$ cat config.mk
export PLATFORM = ihp-sg13g2
export DESIGN_NAME = lane_game_core
export DESIGN_NICKNAME = d
export VERILOG_FILES = /design/src/rtl/lane_game_core.sv
export SDC_FILE = /design/constraint.sdc
export NUM_CORES = 1
export LEC_CHECK = 0
export BUFFER_PORTS_ARGS = -buffer_cell sg13g2_buf_1
export CORE_MARGIN = 22
export CORE_UTILIZATION = 25
export DETAILED_ROUTE_END_ITERATION = 10
export PLACE_DENSITY_LB_ADDON = 0.2
export SLEW_MARGIN = 0
export SYNTH_ARGS = -nofsm -noshare
export SYNTH_HDL_FRONTEND = slang
export SYNTH_SLANG_ARGS = --single-unit
$ cat constraint.sdc
create_clock -name CLK -period 3.8 [get_ports CLK]
set_input_delay 0.19 -clock CLK [delete_from_list [all_inputs] [get_ports CLK]]
set_output_delay 0.19 -clock CLK [all_outputs]
set_load 0.02 [all_outputs]
$ cat src/rtl/lane_game_core.sv
// lane_game_core -- scrolling lane-dodging game engine.
//
// The player occupies one lane of the bottom row of an obstacle field that scrolls
// down one row every TICK_DIV clock cycles. Each step survived adds one to the score.
// Reaching WIN_SCORE wins the game. Overlapping an obstacle in the bottom row loses it.
//
// Ports:
//   CLK         system clock, rising edge
//   resetn      asynchronous active-low reset
//   start       level start from IDLE; its rising edge leaves LOST/WON
//   abort       synchronous return to IDLE from any state
//   pause       freezes play while high
//   move_left   single-cycle request to move one lane toward lane 0
//   move_right  single-cycle request to move one lane toward lane LANES-1
//   spawn_rand  candidate obstacle row, loaded into row 0 on each step
//   player_lane one-hot player lane (registered)
//   field       obstacle map, row r at bits [r*LANES +: LANES] (registered)
//   score       steps survived (registered)
//   state       0=IDLE 1=PLAY 2=LOST 3=WON (registered)
//   step_pulse  one-cycle pulse per committed scroll step (registered)
//   crash       one-cycle pulse on entry to LOST (registered)
module lane_game_core #(
  parameter int LANES     = 3,
  parameter int DEPTH     = 8,
  parameter int TICK_DIV  = 50000000,
  parameter int SCORE_W   = 10,
  parameter int WIN_SCORE = 999
) (
  input  logic                     CLK,
  input  logic                     resetn,
  input  logic                     start,
  input  logic                     abort,
  input  logic                     pause,
  input  logic                     move_left,
  input  logic                     move_right,
  input  logic [LANES-1:0]         spawn_rand,
  output logic [LANES-1:0]         player_lane,
  output logic [DEPTH*LANES-1:0]   field,
  output logic [SCORE_W-1:0]       score,
  output logic [1:0]               state,
  output logic                     step_pulse,
  output logic                     crash
);

  localparam int TW = $clog2(TICK_DIV);
  localparam logic [TW-1:0]      TICK_LAST = TW'(TICK_DIV - 1);
  localparam logic [SCORE_W-1:0] WIN_VAL   = SCORE_W'(WIN_SCORE);
  localparam logic [LANES-1:0]   HOME_LANE = {{(LANES-1){1'b0}}, 1'b1} << (LANES / 2);

  typedef enum logic [1:0] {
    S_IDLE = 2'd0,
    S_PLAY = 2'd1,
    S_LOST = 2'd2,
    S_WON  = 2'd3
  } state_t;

  state_t                   r_state;
  logic [LANES-1:0]         r_player;
  logic [DEPTH*LANES-1:0]   r_field;
  logic [SCORE_W-1:0]       r_score;
  logic [TW-1:0]            r_tick;
  logic                     r_step_pulse;
  logic                     r_crash;
  logic                     r_start_d;

  logic                     w_start_rise;
  logic                     w_step;
  logic [LANES-1:0]         w_spawn;
  logic [LANES-1:0]         w_player_nxt;
  logic [DEPTH*LANES-1:0]   w_field_nxt;
  logic                     w_hit;
  logic [SCORE_W-1:0]       w_score_inc;
  logic [TW-1:0]            w_tick_nxt;
  logic                     w_go_idle;

  assign player_lane = r_player;
  assign field       = r_field;
  assign score       = r_score;
  assign state       = r_state;
  assign step_pulse  = r_step_pulse;
  assign crash       = r_crash;

  // Next-state candidates for one unpaused PLAY cycle, plus the IDLE-load condition.
  always_comb begin
    w_start_rise = start & ~r_start_d;
    w_step       = (r_tick == TICK_LAST);
    w_tick_nxt   = w_step ? '0 : r_tick + TW'(1);
    w_score_inc  = r_score + SCORE_W'(1);

    // A full row would leave no path; opening the rightmost lane keeps one free.
    if (&spawn_rand) begin
      w_spawn = {1'b0, spawn_rand[LANES-2:0]};
    end else begin
      w_spawn = spawn_rand;
    end

    // Opposing requests cancel; edge lanes saturate.
    if (move_left && !move_right && !r_player[0]) begin
      w_player_nxt = r_player >> 1;
    end else if (move_right && !move_left && !r_player[LANES-1]) begin
      w_player_nxt = r_player << 1;
    end else begin
      w_player_nxt = r_player;
    end

    if (w_step) begin
      w_field_nxt = {r_field[(DEPTH-1)*LANES-1:0], w_spawn};
    end else begin
      w_field_nxt = r_field;
    end

    // Collision is judged on the post-move, post-scroll picture, so moving
    // sideways into an obstacle already in the bottom row also loses.
    w_hit = |(w_field_nxt[(DEPTH-1)*LANES +: LANES] & w_player_nxt);

    case (r_state)
      S_IDLE:  w_go_idle = 1'b1;
      S_PLAY:  w_go_idle = abort;
      S_LOST:  w_go_idle = abort | w_start_rise;
      S_WON:   w_go_idle = abort | w_start_rise;
      default: w_go_idle = 1'b1;
    endcase
  end

  // Game state machine, playfield, score, tick counter and output pulses.
  always_ff @(posedge CLK or negedge resetn) begin
    if (!resetn) begin
      r_state      <= S_IDLE;
      r_player     <= HOME_LANE;
      r_field      <= '0;
      r_score      <= '0;
      r_tick       <= '0;
      r_step_pulse <= 1'b0;
      r_crash      <= 1'b0;
      r_start_d    <= 1'b0;
    end else begin
      r_start_d    <= start;
      r_step_pulse <= 1'b0;
      r_crash      <= 1'b0;
      if (w_go_idle) begin
        // Only a non-aborted IDLE cycle with start high launches play.
        if ((r_state == S_IDLE) && start && !abort) begin
          r_state <= S_PLAY;
        end else begin
          r_state <= S_IDLE;
        end
        r_player <= HOME_LANE;
        r_field  <= '0;
        r_score  <= '0;
        r_tick   <= '0;
      end else begin
        case (r_state)
          S_PLAY: begin
            if (!pause) begin
              r_tick   <= w_tick_nxt;
              r_player <= w_player_nxt;
              r_field  <= w_field_nxt;
              if (w_hit) begin
                // Loss wins over a simultaneous step or win; score is not credited.
                r_state <= S_LOST;
                r_crash <= 1'b1;
              end else if (w_step) begin
                r_score      <= w_score_inc;
                r_step_pulse <= 1'b1;
                if (w_score_inc == WIN_VAL) begin
                  r_state <= S_WON;
                end else begin
                  r_state <= S_PLAY;
                end
              end else begin
                r_state <= S_PLAY;
              end
            end else begin
              r_state <= S_PLAY;
            end
          end
          S_LOST:  r_state <= S_LOST;
          S_WON:   r_state <= S_WON;
          default: r_state <= S_IDLE;
        endcase
      end
    end
  end

endmodule

==> flow_summary.toml, run 1 <==
[setup_path]
arrival_ns = 2.03
cp.required_ns = 3.97
critPathKind = "flip-flop to flip-flop"
cp-start-kind = "flip-flop"
reg2reg_setup_slack_ns = 1.94
crit_fanout = 8
end_kind = "flip-flop"

[floorplan]
die_area_um2 = 41770
core_um2 = 25380
die_x_um = 204.4
die_h_um = 204.4
nWellTaps = 0
ioPinCount = 51
rows = 42
initial_core_util_pct = 25.34

[routing]
drc_errors = 0
routedWlPerCell_um = 27.11
routed_wl_mm = 13.50
drtIter0Drc = 144
first_pass_iters = 4
routed_via_density = 6.301
vias = 3138
antenna_left = 0

[global_routing]
overflow = 0
antenna_found_initial = 0
grt_max_degree = 17
grt_pass1_wl_mm = 21.57
gr-usage-all-layers_pct = 4.567
grt_pass1_vias = 3295

[synth]
syn_area_um2 = 6430
syn_nets = 414
ys_types = 28
synth_area_per_cell_um2 = 15.92
muxShareOfSynthArea_pct = 1.129
synth_compound_area_share_pct = 10.69
synth-xor-area-share_pct = 4.966
ys_seq_area_share_pct = 51.81
syn_inst = 404
synth-simple-area-share_pct = 27.96
synthFlopType = "dfrbpq_1"
ys_warn_count = 1
ys_seq_elements = 68
synth_comb_area_leader = "simple AND/OR/NAND/NOR gates"

[outcome]
violations = "fanout limit"
status = "finished with violations"

[clock_network]
postCtsSetupRepairBufs = 0
path_clk_slew_ns = 0.03
hold_buffers = 0
htree_levels = 4
clockRootBuffer = "buf_8"
clock_path_buffers = 2
cts_made_buffers = 17
cts_tree = "built"
cts_sinks = 68
worstSkewPairLatency_ns = 0.30
ctsResizeCount = 0

[hold_path]
hp-class = "input pin to flip-flop"

[timing]
hold_viol = 0
rsz0062_at_grt = "no"
max_slew_margin_pct = 84.90
setup_tns_ns = 0
post-route-period-util_pct = 49.07
setup_viol = 0
fin_ws_ns = 1.935
timing.final.crit_period_ns = 1.865
drv_slew = 0
tightest_slew_ns = 0.3786
drv_fanout = 1
fin_skew_ns = 0.01079
fmax_mhz = 536.3

[final_layout]
regArea_um2 = 3331
diodes = 0
layoutNonFillerInstCount = 498
nets = 498
layout-drive-gt1-share_pct = 3.614
syn_to_final_growth_pct = 19.98
multiInputGateArea_um2 = 2878
fillerInstances = 1713

[power]
leakagePower_uw = 1.132
vdd_drop_max_mv = 7.676
power_density_nw_per_um2 = 247.4

[place]
port_buffers = 50
post-dp-hpwl_mm = 10.42
place_congestion = 0.5070
dp.cells = 469
dp_slack_ns = 1.902

[flow_run]
cap_violations = 0
stage by stage:
stage / util (%) / hold slack [ns] / power, uW / cell area, um^2
3_3_place_gp: 27.19 / 0.2944 / 1019 / 6900
3_5_place_dp: 27.19 / 0.2995 / 1019 / 6900
6_report: 30.40 / 0.02544 / 1909 / 7715
4_1_cts: 30.40 / 0.003015 / 1928 / 7715
2_1_floorplan: - / 0.2222 / 998.2 / 6430
5_1_grt: 30.40 / 0.009438 / 1963 / 7715
critical path, cell delays in order (launching register included):
cell      delay, ns
dfrbpq_1       0.22
and4_1         0.27
nand4_1        0.17
nor4_1         0.31
nand2_1        0.14
buf_1          0.17
buf_1          0.17
buf_1          0.16
nand2_1        0.06
a21oi_1        0.06
per-layer routing:
metal   up-vias  global-route usage, %  wire, um
Metal2     1471                  10.99      7074
Metal1     1634                      -         -
Metal5        -                      0         0
Metal4        0                      0       156
Metal3       33                  7.638      6269
synthesized netlist by cell type, types with 8 or more instances:
master / instances / share of area (%)
nand2_1: 69 / 7.8
dfrbpq_1: 68 / 52
a21oi_1: 45 / 6.3
nor2_1: 39 / 4.4
nand4_1: 20 / 3.4
buf_1: 18 / 2.0
nand3_1: 18 / 2.5
o21ai_1: 17 / 2.4
inv_1: 15 / 1.3
xor2_1: 13 / 2.9
and2_1: 10 / 1.4
xnor2_1: 9 / 2.0
or2_1: 8 / 1.1
power breakdown:
part           switching [uW]  internal [uW]
Combinational            28.3           11.0
Sequential               1.01            970
Clock                     259            638
Total                     288           1620
logic make-up after synthesis:
kind of cell,after synthesis
and+or+nand+nor,204
muxes,4
xor gates and xnor gates,22
buffers and inverters,34
AOI/OAI and AO/OA,72
DFF,68
registers in the layout, summed over array words and instances (netlist names):
name         count
field           24
r_tick          26
step_pulse       1
score           10
r_start_d        1
crash            1
state            2
player_lane      3
area by class of cell:
class	count	share of cell area (%)
repair buffers	84	7.902
clock inverters	12	0.8467
inverters	15	1.058
clock buffers	17	9.713
multi-input cells	302	37.30
flip-flops and latches	68	43.18
final timing paths:
kind | startpoint | to | cells past startpoint
setup / recovery | r_tick[12] | field[0] | 9
hold / removal | start | r_start_d | 1
setup reg to reg | r_tick[12] | field[0] | 9
hold reg to reg | field[7] | field[7] | 2
max in group asynchronous | resetn | state[1] | 5
min in group asynchronous | resetn | field[7] | 1
layout by cell type, fill, tap and decap left out, drive strengths merged, types with 4 or more instances in the layout:
cell / instances
buf: 101
nand2: 69
dfrbpq: 68
a21oi: 45
nor2: 39
inv: 27
nand4: 20
nand3: 18
o21ai: 17
xor2: 13
and2: 10
xnor2: 9
or2: 8
nor4: 8
nor3: 7
nand2b: 5
and4: 5
a22oi: 4
and3: 4
mux2: 4
or4: 4
Power figures use the tool's default switching activity.
==> run 2: changes to the inputs <==
clock period = 1.86 ns   (was 3.8 ns; I/O delays follow)
==> run 2 against run 1 <==
  * The flow still finishes with violations (fanout limit)
  * Sequential cell count did not move
  * Non-clock buffer count rose by 12
  * Clock-buffer cell count did not move
  * Clock skew fell by 0.0048 ns
  * Global-route usage rose by 0.084 points
  * Critical endpoint is now score[2]
==> flow_summary.toml, run 2 (same netlist as run 1, synthesis figures left out) <==
[final_layout]
largest_reg_flops = 26
nets = 510
diodes = 0
syn_to_final_growth_pct = 22.38
multiInputGateArea_um2 = 2878
top_register = "r_tick"
layout_common_cells = "87 x buf_1, 69 x nand2_1, 68 x dfrbpq_1, 45 x a21oi_1, 39 x nor2_1"
final_common_cell = "buf_1"
regArea_um2 = 3331
fillerInstances = 1709
layout-drive-gt1-share_pct = 4.314

[timing]
hold_viol = 0
setup_tns_ns = 0
post-route-period-util_pct = 89.85
rsz0062_at_grt = "no"
max_slew_margin_pct = 86.74
tightest_slew_ns = 0.3324
drv_slew = 0
setup_viol = 0
fmax_mhz = 598.4
timing.final.crit_period_ns = 1.671
fin_skew_ns = 0.006033
drv_fanout = 1
holdWs_ns = 0.1211

[global_routing]
grt_max_degree = 17
antenna_found_initial = 0
gr-usage-all-layers_pct = 4.651
grt_pass1_vias = 3360
overflow = 0
grt_pass1_wl_mm = 21.64

[floorplan]
rows = 42
nWellTaps = 0
initial_core_util_pct = 25.34
die_h_um = 204.4
die_area_um2 = 41770
die_x_um = 204.4
core_um2 = 25380
ioPinCount = 51

[place]
port_buffers = 50
place_congestion = 0.5066
post-dp-hpwl_mm = 10.38

[routing]
vias = 3174
drc_errors = 0
drtIter0Drc = 113
routedWlPerCell_um = 26.47
antenna_left = 0
first_pass_iters = 4
routed_wl_mm = 13.50
routed_via_density = 6.224

[power]
leakagePower_uw = 1.126
vdd_drop_max_mv = 8.602
power_density_nw_per_um2 = 496.6

[setup_path]
end_kind = "flip-flop"
critPathKind = "flip-flop to flip-flop"
path_depth = 8
cp-start-kind = "flip-flop"
reg2reg_setup_slack_ns = 0.19
path_cells = "and4_1 > nand4_1 > nor4_1 > nand4_1 > buf_1 > buf_1 > or3_1 > a21oi_1"
cpMaxStageDelayCell = "and4_1"
cp.required_ns = 2.03
crit_buf_inv = 2
max_stage_delay_ns = 0.28
cp-endpoint = "score[2]"
cpLargestDelayFamily = "simple AND/OR/NAND/NOR gates"
arrival_ns = 1.85
rr_endpoint = "score[2]"
cp-startpoint = "r_tick[12]"
r2r_start = "r_tick[12]"
crit_fanout = 7
worstRegToRegCells = 8

[clock_network]
htree_levels = 4
clock_path_buffers = 2
path_clk_slew_ns = 0.03
ctsResizeCount = 0
cts_tree = "built"
clockRootBuffer = "buf_8"
cts_sinks = 68
worstSkewPairLatency_ns = 0.30
cts_made_buffers = 17

[flow_run]
cap_violations = 0

[outcome]
status = "finished with violations"
violations = "fanout limit"

[hold_path]
hp-class = "input pin to asynchronous set/reset pin"
==> run 2: cell count changes in the layout (fill, tap and decap cells not counted) <==
cell / previous run / this run
buf_1: 84 / 87
buf_2: 0 / 3
dlygate4sd3_1: 0 / 5
buf_8: 1 / 2
==> run 2: stage by stage <==
| stage | worst slack (ns) | utilization [%] | cell area [um^2] | power [uW] | std cells |
|---|---|---|---|---|---|
| floorplan | 0.4209 | - | 6430 | 2039 | 404 |
| finish | 0.1889 | 31.01 | 7869 | 3908 | 510 |
| detailed placement | 0.2073 | 27.48 | 6973 | 2083 | 476 |
| global route | 0.06651 | 31.01 | 7869 | 4021 | 510 |
| CTS | 0.1769 | 31.01 | 7869 | 3948 | 510 |
| global placement | 0.2152 | 27.48 | 6973 | 2083 | 476 |
==> run 2: repair_timing <==
action | 4_1_cts | 5_1_grt
setup buffers | 0 | 0
endpoints found under the setup margin | 0 | 0
hold buffers | 5 | 0
endpoints found under the hold margin | 5 | 0
==> run 2: worst min path at each step <==
stage | startpoint | end | slack [ns] | cells past startpoint
2_1_floorplan | start | r_start_d | 0.13 | 0
3_3_place_gp | start | r_start_d | 0.22 | 1
3_5_place_dp | start | r_start_d | 0.22 | 1
4_1_cts | move_right | player_lane[0] | 0.13 | 4
5_1_grt | resetn | field[1] | 0.15 | 1
6_report | resetn | field[0] | 0.12 | 1
==> run 2: layout make-up <==
class | instances | share of cell area, %
inverters | 15 | 1.038
multi-input cells | 302 | 36.57
clock buffers | 17 | 9.523
flip-flops and latches | 68 | 42.33
clock inverters | 12 | 0.8301
repair buffers | 96 | 9.707
==> run 2: per-layer routing <==
metal,vias to the layer above,wire length [um],global-route usage [%]
Metal1,1670,-,-
Metal4,2,140,0
Metal3,46,6298,7.786
Metal5,-,7,0
Metal2,1456,7052,11.18
==> run 2: power breakdown <==
part,total [uW],switching (uW),internal [uW]
combinational,87.5,58.7,28.7
sequential,1980,2.05,1980
clock,1840,531,1310
total,3910,592,3320
